[src/rtl/display_pkg.sv]
// Shared display-path definitions: default digit width, the decoder blank code,
// the scan state type and a constant-evaluable ceiling log2.
package display_pkg;

    localparam int DEFAULT_DIGIT_W = 4;
    localparam logic [3:0] BLANK_CODE = 4'hF;

    typedef enum logic {
        ST_IDLE = 1'b0,
        ST_SCAN = 1'b1
    } scan_state_t;

    // Smallest r with 2**r >= value; returns 0 for value <= 1.
    function automatic int clog2(input int value);
        int r;
        r = 0;
        while ((1 << r) < value) begin
            r++;
        end
        return r;
    endfunction

endpackage

[src/rtl/digit_scan_mux_if.sv]
// Bank inputs and scanned-digit outputs between the clock core and the
// 7-segment decoder path.
interface digit_scan_mux_if #(
    parameter int NUM_DIGITS = 4,
    parameter int DIGIT_W    = display_pkg::DEFAULT_DIGIT_W
);

    logic                          en;
    logic                          sel24;
    logic [NUM_DIGITS*DIGIT_W-1:0] digits_24;
    logic [NUM_DIGITS*DIGIT_W-1:0] digits_12;
    logic [DIGIT_W-1:0]            digit_out;
    logic [NUM_DIGITS-1:0]         digit_en;
    logic                          blank;
    logic                          frame_done;

    modport master (
        output en, sel24, digits_24, digits_12,
        input  digit_out, digit_en, blank, frame_done
    );

    modport slave (
        input  en, sel24, digits_24, digits_12,
        output digit_out, digit_en, blank, frame_done
    );

endinterface

[src/rtl/digit_scan_mux_prescaler.sv]
// Digit hold-time counter: counts 0..PRESCALE-1 and flags the terminal count.
// With PRESCALE=1 the counter stays at zero and tick is permanently high.
module scan_prescaler
    import display_pkg::*;
#(
    parameter int PRESCALE = 50000
) (
    input  logic clk,
    input  logic rst_n,
    input  logic clr,
    output logic tick
);

    localparam int CW = (clog2(PRESCALE) < 1) ? 1 : clog2(PRESCALE);
    localparam logic [CW-1:0] TERMINAL = CW'(PRESCALE - 1);

    logic [CW-1:0] cnt;

    assign tick = (cnt == TERMINAL);

    always_ff @(posedge clk or negedge rst_n) begin
        if (!rst_n) begin
            cnt <= '0;
        end else if (clr || tick) begin
            cnt <= '0;
        end else begin
            cnt <= cnt + CW'(1);
        end
    end

endmodule

[src/rtl/digit_scan_mux.sv]
// Time-multiplexed digit selector: latches one bank per scan frame and drives
// one digit at a time with a one-hot anode select and leading-zero blanking.
module digit_scan_mux
    import display_pkg::*;
#(
    parameter int NUM_DIGITS    = 4,
    parameter int DIGIT_W       = DEFAULT_DIGIT_W,
    parameter int PRESCALE      = 50000,
    parameter bit BLANK_LEADING = 1'b1
) (
    input  logic            clk,
    input  logic            rst_n,
    digit_scan_mux_if.slave bus
);

    localparam int IW = (clog2(NUM_DIGITS) < 1) ? 1 : clog2(NUM_DIGITS);

    typedef logic [NUM_DIGITS-1:0][DIGIT_W-1:0] bank_t;

    scan_state_t           state_q, state_d;
    logic [IW-1:0]         idx;
    bank_t                 shadow;
    bank_t                 next_bank;
    logic [DIGIT_W-1:0]    digit_q;
    logic [NUM_DIGITS-1:0] digit_en_q;
    logic                  blank_q;
    logic                  done_q;
    logic                  clr;
    logic                  tick;
    logic                  last;
    logic                  blank_cond;

    assign next_bank = bus.sel24 ? bank_t'(bus.digits_24) : bank_t'(bus.digits_12);
    assign last      = (idx == IW'(NUM_DIGITS - 1));
    assign clr       = !bus.en || (state_q == ST_IDLE);

    scan_prescaler #(
        .PRESCALE (PRESCALE)
    ) u_prescaler (
        .clk   (clk),
        .rst_n (rst_n),
        .clr   (clr),
        .tick  (tick)
    );

    always_comb begin
        state_d = state_q;
        if (!bus.en) begin
            state_d = ST_IDLE;
        end else begin
            state_d = ST_SCAN;
        end
    end

    always_ff @(posedge clk or negedge rst_n) begin
        if (!rst_n) begin
            state_q <= ST_IDLE;
        end else begin
            state_q <= state_d;
        end
    end

    // Blank only when this digit and every more significant one are zero; digit 0 always shows.
    always_comb begin
        blank_cond = BLANK_LEADING && (idx != '0);
        for (int i = 0; i < NUM_DIGITS; i++) begin
            if (i >= int'(idx) && shadow[i] != '0) begin
                blank_cond = 1'b0;
            end
        end
    end

    always_ff @(posedge clk or negedge rst_n) begin
        if (!rst_n) begin
            idx        <= '0;
            shadow     <= '0;
            digit_q    <= '0;
            digit_en_q <= '0;
            blank_q    <= 1'b1;
            done_q     <= 1'b0;
        end else if (!bus.en) begin
            idx        <= '0;
            digit_en_q <= '0;
            blank_q    <= 1'b1;
            done_q     <= 1'b0;
        end else begin
            digit_q    <= shadow[idx];
            digit_en_q <= NUM_DIGITS'(1) << idx;
            blank_q    <= blank_cond;
            done_q     <= 1'b0;
            if (state_q == ST_IDLE) begin
                shadow <= next_bank;
                idx    <= '0;
            end else if (tick) begin
                if (last) begin
                    // Bank is resampled only at the wrap so a frame never mixes sources.
                    idx    <= '0;
                    shadow <= next_bank;
                    done_q <= 1'b1;
                end else begin
                    idx <= idx + IW'(1);
                end
            end
        end
    end

    assign bus.digit_out  = digit_q;
    assign bus.digit_en   = digit_en_q;
    assign bus.blank      = blank_q;
    assign bus.frame_done = done_q;

endmodule

[src/flat_wrapper.sv]
// flat-port wrapper written by rule: the top's interface ports become plain ports
module digit_scan_mux_flat import display_pkg::*;
#(
    parameter int NUM_DIGITS    = 4,
    parameter int DIGIT_W       = DEFAULT_DIGIT_W,
    parameter int PRESCALE      = 50000,
    parameter bit BLANK_LEADING = 1'b1
)
  (clk, rst_n, bus_en, bus_sel24, bus_digits_24, bus_digits_12, bus_digit_out, bus_digit_en, bus_blank, bus_frame_done);
  digit_scan_mux_if #(.NUM_DIGITS(NUM_DIGITS), .DIGIT_W(DIGIT_W)) bus_i ();
  input  logic clk;
  input  logic rst_n;
  input wire logic [$bits(bus_i.en)-1:0] bus_en;
  input wire logic [$bits(bus_i.sel24)-1:0] bus_sel24;
  input wire logic [$bits(bus_i.digits_24)-1:0] bus_digits_24;
  input wire logic [$bits(bus_i.digits_12)-1:0] bus_digits_12;
  output wire logic [$bits(bus_i.digit_out)-1:0] bus_digit_out;
  output wire logic [$bits(bus_i.digit_en)-1:0] bus_digit_en;
  output wire logic [$bits(bus_i.blank)-1:0] bus_blank;
  output wire logic [$bits(bus_i.frame_done)-1:0] bus_frame_done;
  assign bus_i.en = bus_en;
  assign bus_i.sel24 = bus_sel24;
  assign bus_i.digits_24 = bus_digits_24;
  assign bus_i.digits_12 = bus_digits_12;
  assign bus_digit_out = bus_i.digit_out;
  assign bus_digit_en = bus_i.digit_en;
  assign bus_blank = bus_i.blank;
  assign bus_frame_done = bus_i.frame_done;
  digit_scan_mux #(.NUM_DIGITS(NUM_DIGITS), .DIGIT_W(DIGIT_W), .PRESCALE(PRESCALE), .BLANK_LEADING(BLANK_LEADING)) u_core (.clk(clk), .rst_n(rst_n), .bus(bus_i));
endmodule
[config.mk]
export PLATFORM = ihp-sg13g2
export DESIGN_NAME = digit_scan_mux_flat
export DESIGN_NICKNAME = d
export VERILOG_FILES = /design/src/rtl/display_pkg.sv /design/src/rtl/digit_scan_mux_if.sv /design/src/rtl/digit_scan_mux_prescaler.sv /design/src/rtl/digit_scan_mux.sv /design/src/flat_wrapper.sv
export SDC_FILE = /design/constraint.sdc
export NUM_CORES = 1
export LEC_CHECK = 0
export BUFFER_PORTS_ARGS = -buffer_cell sg13g2_buf_1
export CAP_MARGIN = 20
export CELL_PAD_IN_SITES_DETAIL_PLACEMENT = 0
export CELL_PAD_IN_SITES_GLOBAL_PLACEMENT = 1
export CORE_UTILIZATION = 49
export CTS_CLUSTER_SIZE = 6
export DETAILED_ROUTE_END_ITERATION = 8
export PLACE_DENSITY_LB_ADDON = 0.12
export SETUP_SLACK_MARGIN = 0.4
export SYNTH_ARGS = -nofsm -noshare
export SYNTH_HDL_FRONTEND = slang
export SYNTH_SLANG_ARGS = --single-unit
[constraint.sdc]
create_clock -name clk -period 3.3 [get_ports clk]
set_clock_uncertainty 0.2 [all_clocks]
set_input_delay 0.66 -clock clk [delete_from_list [all_inputs] [get_ports clk]]
set_output_delay 0.66 -clock clk [all_outputs]
set_load 0.02 [all_outputs]
==> key figures, run 1 <==
Route
  – Metal2 WL: 4.41 mm
  – Vias/cell: between 6 and 7
  – Drt drc: 0
  – Final ANT Viol Nets: 0
  – Drt wl/cell: 26.0 um
  – Initial drt markers: 93
  – DR WL Metal3: 4.08 mm
  – Metal4 wire len: 92 um
  – 1st-pass router iterations: 4
  – Routed vias: about 2100
  – DR top layer: Metal4
  – DRT Wirelength: ~8.6 mm

STA
  – Final worst-path cycle share: around 56%
  – Max-fanout violation count: 0
  – F_max: 546 MHz
  – RSZ-0062 raised after global routing: false
  – Post-Route Setup TNS: 0 ns
  – Pins over their slew limit: 0
  – Slew HR: around four fifths
  – Final Hold Vio Count: 0
  – Measured slew at the worst slew-check pin: 0.477 ns
  – Final-report setup violation count: 0
  – Fin crit period: 1.83 ns

Clocking
  – Cts hold-fix bufs: 0
  – CTS tree: done
  – Inserted Clock Buffers: 9
  – Post-CTS resize count: 0
  – Setup Fix Bufs, Post-CTS: 0
  – Clock sink count: 45
  – Clock slew at reported path FFs: 0.04 ns
  – Htree depth: 3
  – Clock latency on the worst-skew pair: 0.23 ns
  – CTS Root Cell: buf_4
  – CTS max path bufs: 2

Die
  – Initial Util: between 50 and 60%
  – # rows: 25
  – Die ar.: 0.0176 mm^2
  – Tapcell Cnt: 0
  – Core area: between 0.009 and 0.01 mm^2
  – Ports: 46
  – Die H: 133 um
  – Width of the chip: 133 um

Setup path
  – Startpoint Class: flip-flop
  – CP Data Arrival Time: ~1.7 ns
  – Crit. End Element: flip-flop
  – Crit path largest cell delay: approximately 0.32 ns
  – Kind of critical path: flip-flop to flip-flop
  – Max FO, Critical Path: 7
  – Worst endpoint required time: roughly 3.2 ns
  – CP Cell Sequence: and4_1, nand3_1, o21ai_1, buf_1, buf_1, nor2_2
  – CP delay by family, top: simple AND/OR/NAND/NOR gates
  – Buffers & Inverters on Critical Path: 2
  – Worst path slowest cell: o21ai_1
  – Most used cell, CP: buf_1

Finish
  – Multi-input logic area: roughly 0.0022 mm^2
  – Final Instance Area: about 0.0052 mm^2
  – Inserted Diodes: 0
  – Share of layout cells above drive strength 1: 6.06%
  – Area growth syn-to-layout: 10.5%
  – Fill cells: ~530
  – # nets final: 365
  – Reg area: between 0.002 and 0.0025 mm^2

Logic synthesis
  – Syn_area_per_cell: 17.6 um^2
  – Largest cells by area after synthesis: dfrbpq_1 (47%), mux2_1 (8.2%), nand4_1 (5.1%)
  – YS warnings: 1
  – Synth unique cells: 25
  – Count leader, synth: dfrbpq_1
  – Top cell type's share of synthesized area: 47.3%
  – Mapped Cells: between 200 and 300
  – Area leader, netlist: dfrbpq_1
  – Post-synth top cells: dfrbpq_1 (45), nand3_1 (25), nand4_1 (22)
  – Post-synthesis register bit count: 45
  – Sequential area share after synthesis: 47.3%
  – Ys flop type: dfrbpq_1
  – Synthesized Nets: 301
  – Cell Area, Synth: between 0.004 and 0.005 mm^2

Place
  – Buffers added on ports: 45
  – Post-DP HPWL: 6.75 mm
  – GP Congestion: 0.485
  – Placed instance area: 0.00501 mm^2

Global routing
  – Pin count of the biggest net entering global routing: 9
  – Initial antenna violation count: 0
  – Vias in the first global route: 2288
  – Total gr overflow: 0
  – First-pass GRT wire length: around 14 mm
  – GRT Total Usage: 7.06%

Power and ir drop
  – VDD IR max: between 1.5 and 2 mV
  – Pwr dens: approximately 200 mW/mm^2
  – Leakage power: 270 nW

Run
  – Maxcap violations: 0

Outcome
  – Status: finished, final reports clean

Min path
  – Worst min path class: flip-flop to flip-flop
==> cell usage in the layout (no fill, tap or decap) <==
| cell type | netlist | final |
|---|---|---|
| and4_1 | 2 | 2 |
| buf_4 | 0 | 9 |
| nor3_1 | 5 | 5 |
| nand2_1 | 6 | 6 |
| buf_1 | 15 | 75 |
| nor4_1 | 7 | 7 |
| nand2b_1 | 1 | 1 |
| xnor2_1 | 10 | 10 |
| xor2_1 | 5 | 5 |
| and2_1 | 20 | 20 |
| or4_1 | 1 | 1 |
| dfrbpq_1 | 45 | 45 |
| a21oi_1 | 3 | 3 |
| nor2_1 | 11 | 11 |
| a22oi_1 | 16 | 16 |
| o21ai_1 | 19 | 19 |
| nor2_2 | 11 | 11 |
| nand4_1 | 22 | 22 |
| nor2b_1 | 1 | 1 |
| and3_1 | 2 | 2 |
| nand3_1 | 25 | 25 |
| mux2_1 | 21 | 21 |
| inv_1 | 6 | 9 |
| mux4_1 | 4 | 4 |
==> kinds of logic (layout without fill, tap and decap cells) <==
| family | after synthesis | after routing | synth area share, % |
|---|---|---|---|
| xor+xnor | 15 | 15 | 4.67 |
| flops | 45 | 45 | 47.3 |
| buf+inv | 28 | 93 | 5.02 |
| compound gates | 38 | 38 | 8.00 |
| simple gates | 114 | 114 | 23.6 |
| mux | 25 | 25 | 11.4 |
==> final timing paths <==
check | start | slack, ns | depth (start not counted) | to
worst min-delay path | u_core.idx[1] | 0.11 | 1 | u_core.bus.digit_en[1]
worst min register to register | u_core.idx[1] | 0.11 | 1 | u_core.bus.digit_en[1]
worst max register to register | u_core.u_prescaler.cnt[0] | 1.47 | 6 | u_core.u_prescaler.cnt[12]
min in group asynchronous | rst_n | 0.53 | 1 | u_core.u_prescaler.cnt[15]
worst max-delay path | u_core.u_prescaler.cnt[0] | 1.47 | 6 | u_core.u_prescaler.cnt[12]
max in group asynchronous | rst_n | 1.70 | 4 | u_core.idx[1]
==> power by group <==
part	total, mW	internal, mW	switching, mW
logic	0.0801	0.0378	0.0423
registers	0.733	0.725	0.00763
clock network	0.221	0.103	0.118
total	1.03	0.866	0.168
==> stage by stage <==
step | utilization [%] | std cells | setup WS, ns | hold WS (ns) | total power [mW]
floorplan | - | 265 | 1.58 | 0.0972 | 0.790
global placement | 54.6 | 318 | 1.39 | 0.105 | 0.821
detailed placement | 54.6 | 318 | 1.35 | 0.0979 | 0.822
CTS | 56.2 | 330 | 1.44 | 0.112 | 1.04
global route | 56.2 | 330 | 1.27 | 0.130 | 1.07
finish | 56.2 | 330 | 1.47 | 0.112 | 1.03
==> per-layer routing <==
layer / global-route usage, % / vias to the layer above
Metal1: - / 1134
Metal2: 16.9 / 951
Metal3: 11.9 / 33
Metal4: 0 / 0
Metal5: 0 / -
==> layout make-up <==
type	instances	share of cell area [%]
clock buffers	9	2.54
clock inverters	3	0.317
inverters	6	0.634
multi-input cells	192	43.2
flip-flops and latches	45	42.8
repair buffers	75	10.6
==> sequential cells by signal, summed over array words and instances (netlist names) <==
name / flops
u_core.bus.blank: 1
u_core.idx: 2
u_core.bus.frame_done: 1
u_core.bus.digit_out: 4
u_core.shadow: 16
u_core.state_q: 1
u_core.u_prescaler.cnt: 16
u_core.bus.digit_en: 4
==> worst reg2reg max path: stages (launching register included) <==
cell and delay, ns:
dfrbpq_1 0.25, and4_1 0.28, nand3_1 0.17, o21ai_1 0.32, buf_1 0.20, buf_1 0.22, nor2_2 0.07
No activity file was read; power rests on OpenSTA's default activity.
==> run 2, diff against run 1 <==
- CORE_UTILIZATION: 49 -> 41
- clock period: 3.3 -> 1.5 ns (I/O delays scaled with it)
==> run 2 against run 1 <==
- via count rose by 9.0%
- critical path depth fell by 1
- die area up 14%
- global-route usage down 0.16 points
- flip-flop and latch count stayed put
- routed wire length rose by 13%
- non-clock buffer count rose by 33
- count of clock-buffer cells in the layout increased by 4
- sequential power increased by 120%
==> key figures, run 2 (synthesis results as in run 1) <==
Outcome
  – Status: finished, final reports clean

STA
  – Max-fanout violation count: 0 (unchanged)
  – Final-report setup violation count: 0 (unchanged)
  – RSZ-0062 raised after global routing: true
  – Measured slew at the worst slew-check pin: 0.213 ns (-0.264 ns)
  – Post-Route Setup TNS: 0 ns (unchanged)
  – Slew HR: 91.5% (+11 points)
  – Final worst-path cycle share: 82.4% (+27 points)
  – Setup WS post-layout: 0.264 ns (-1.20 ns)
  – Final hold slack: 0.119 ns (+0.00686 ns)
  – Final Hold Vio Count: 0 (unchanged)
  – F_max: 809 MHz (+48%)
  – Pins over their slew limit: 0 (unchanged)
  – Fin crit period: 1.24 ns (-0.597 ns)

Power and ir drop
  – Sw Ratio: 16.8% (+0.54 points)
  – Internal: 1.95 mW (+130%)
  – Comb pwr share: 8.6% (+0.9 points)
  – Power Total: 2.34 mW (+130%)
  – Clock power share: 22.6% (+1.2 points)
  – Pwr dens: 409 mW/mm^2 (+100%)
  – Net Sw Power: 393 uW (+130%)
  – Seq pwr share: 68.8% (-2.1 points)
  – Leakage power: 349 nW (+30%)
  – VDD IR max: 2.90 mV (+58%)

Die
  – Die ar.: 0.0201 mm^2 (+14%)
  – Die H: 142 um (+6.9%)
  – # rows: 27 (+8.0%)
  – Initial Util: 43.1% (-7.8 points)
  – Ports: 46 (unchanged)
  – Tapcell Cnt: 0 (unchanged)
  – Core area: 0.0108 mm^2 (+18%)
  – Width of the chip: 142 um (+6.9%)

Route
  – Drt drc: 0 (unchanged)
  – Vias/cell: 6.29 (-2.0%)
  – Routed vias: 2308 (+9.0%)
  – DR WL Metal3: 4.82 mm (+18%)
  – Initial drt markers: 112 (+20%)
  – Drt wl/cell: 26.4 um (+1.5%)
  – Metal4 wire len: 92 um (unchanged)
  – Metal2 WL: 4.78 mm (+8.3%)
  – DRT Wirelength: 9.69 mm (+13%)
  – 1st-pass router iterations: 4 (unchanged)
  – Final ANT Viol Nets: 0 (unchanged)

Min path
  – Hold path start: u_core.bus.digit_out[1]
  – Worst min path class: flip-flop to flip-flop
  – Hold path cells: 1 (unchanged)

Setup path
  – CP Data Arrival Time: 1.14 ns (-0.60 ns)
  – Reg2reg end: u_core.idx[0]
  – Reg2reg path depth: 5 (-1)
  – CP delay by family, top: simple AND/OR/NAND/NOR gates
  – Worst endpoint required time: 1.40 ns (-1.81 ns)
  – Critical Path End: u_core.idx[0]
  – Kind of critical path: flip-flop to flip-flop
  – Startpoint Class: flip-flop
  – Worst path slowest cell: and3_2
  – Crit path depth: 5 (-1)
  – CP Launch Point: u_core.u_prescaler.cnt[0]
  – CP Cell Sequence: and4_2, and3_2, buf_2, nand3_1, a21oi_1
  – Crit Reg-Reg Startpoint: u_core.u_prescaler.cnt[0]
  – Max FO, Critical Path: 6 (-1)
  – Worst reg2reg setup slack: 0.26 ns (-1.20 ns)
  – Crit. End Element: flip-flop
  – Crit path largest cell delay: 0.23 ns (-0.09 ns)
  – Buffers & Inverters on Critical Path: 1 (-1)

Global routing
  – Vias in the first global route: 2456 (+7.3%)
  – Pin count of the biggest net entering global routing: 9 (unchanged)
  – Total gr overflow: 0 (unchanged)
  – Initial antenna violation count: 0 (unchanged)
  – First-pass GRT wire length: 15.4 mm (+10%)
  – GRT Total Usage: 6.90% (-0.16 points)

Clocking
  – CTS max path bufs: 2 (unchanged)
  – Inserted Clock Buffers: 9 (unchanged)
  – Clock slew at reported path FFs: 0.05 ns (about the same)
  – CTS Root Cell: buf_4
  – CTS tree: done
  – Clock latency on the worst-skew pair: 0.24 ns (about the same)
  – Htree depth: 3 (unchanged)
  – Clock sink count: 45 (unchanged)

Place
  – GP Congestion: 0.500 (+3.1%)
  – Buffers added on ports: 45 (unchanged)
  – Place WS: 0.139 ns (-1.21 ns)
  – Post-DP HPWL: 7.26 mm (+7.5%)

Run
  – Maxcap violations: 0 (unchanged)

Finish
  – Final core occ: 52.9% (-3.3 points)
  – Biggest regs: u_core.shadow x16, u_core.u_prescaler.cnt x16
  – Reg area: 0.00222 mm^2 (+0.82%)
  – Fill cells: 621 (+18%)
  – Commonest non-fill, non-tap cell in the layout: buf_1
  – Inserted Diodes: 0 (unchanged)
  – Share of layout cells above drive strength 1: 21.3% (+15 points)
  – Most frequent cells in the layout: buf_1 (83), dfrbpq_1 (35), nand3_1 (25)
  – Area growth syn-to-layout: 22.8%
  – Multi-input logic area: 0.00232 mm^2 (+4.2%)
  – # nets final: 398 (+9.0%)
run 2: worst min-delay path by stage:
| stage | end | slack [ns] |
|---|---|---|
| finish | u_core.bus.digit_out[1] | 0.12 |
| global route | u_core.bus.digit_out[3] | 0.13 |
| CTS | u_core.bus.digit_out[1] | 0.12 |
| detailed placement | u_core.u_prescaler.cnt[0] | 0.09 |
| global placement | u_core.u_prescaler.cnt[0] | 0.08 |
| floorplan | u_core.u_prescaler.cnt[0] | 0.07 |
run 2: stage by stage:
step / cells / instance area [um^2]
after floorplan: 265 / 4850
after global placement: 333 / 5190
after detailed placement: 333 / 5190
after CTS: 363 / 5650
after global routing: 367 / 5730
final: 367 / 5730
run 2: per-layer routing:
metal   track usage [%]  vias up  share of wire, %
Metal1                -     1212                 -
Metal2             15.7     1070                49
Metal3             12.3       26                50
Metal4                0        0              0.95
Metal5                0        -                 0
run 2: power groups by stage:
stage / Clock, mW / Combinational, mW / Sequential [mW]
finish: 0.530 / 0.200 / 1.61
global route: 0.594 / 0.222 / 1.61
CTS: 0.542 / 0.199 / 1.61
detailed placement: 0 / 0.187 / 1.63
global placement: 0 / 0.186 / 1.63
floorplan: 0 / 0.117 / 1.63
run 2: worst register-to-register path: stages, from the launching register on:
cell and delay (ns):
dfrbpq_2 0.20, and4_2 0.21, and3_2 0.23, buf_2 0.11, nand3_1 0.09, a21oi_1 0.07
run 2: final cells by class:
| class | count | area share (%) |
|---|---|---|
| Inverter | 6 | 0.665 |
| Clock buffer | 13 | 2.79 |
| Sequential cell | 45 | 38.8 |
| Timing Repair Buffer | 108 | 17.0 |
| Clock inverter | 3 | 0.285 |
| Multi-Input combinational cell | 192 | 40.5 |
run 2: timing repair:
| item | 4_1_cts | 5_1_grt |
|---|---|---|
| pin swaps | 17 | 8 |
| cloned | 0 | 0 |
| hold endpoints to repair | 0 | 0 |
| setup endpoints to repair | 39 | 37 |
| hold buffers | 0 | 0 |
| gates resized for setup | 31 | 14 |
| setup buffers | 14 | 4 |
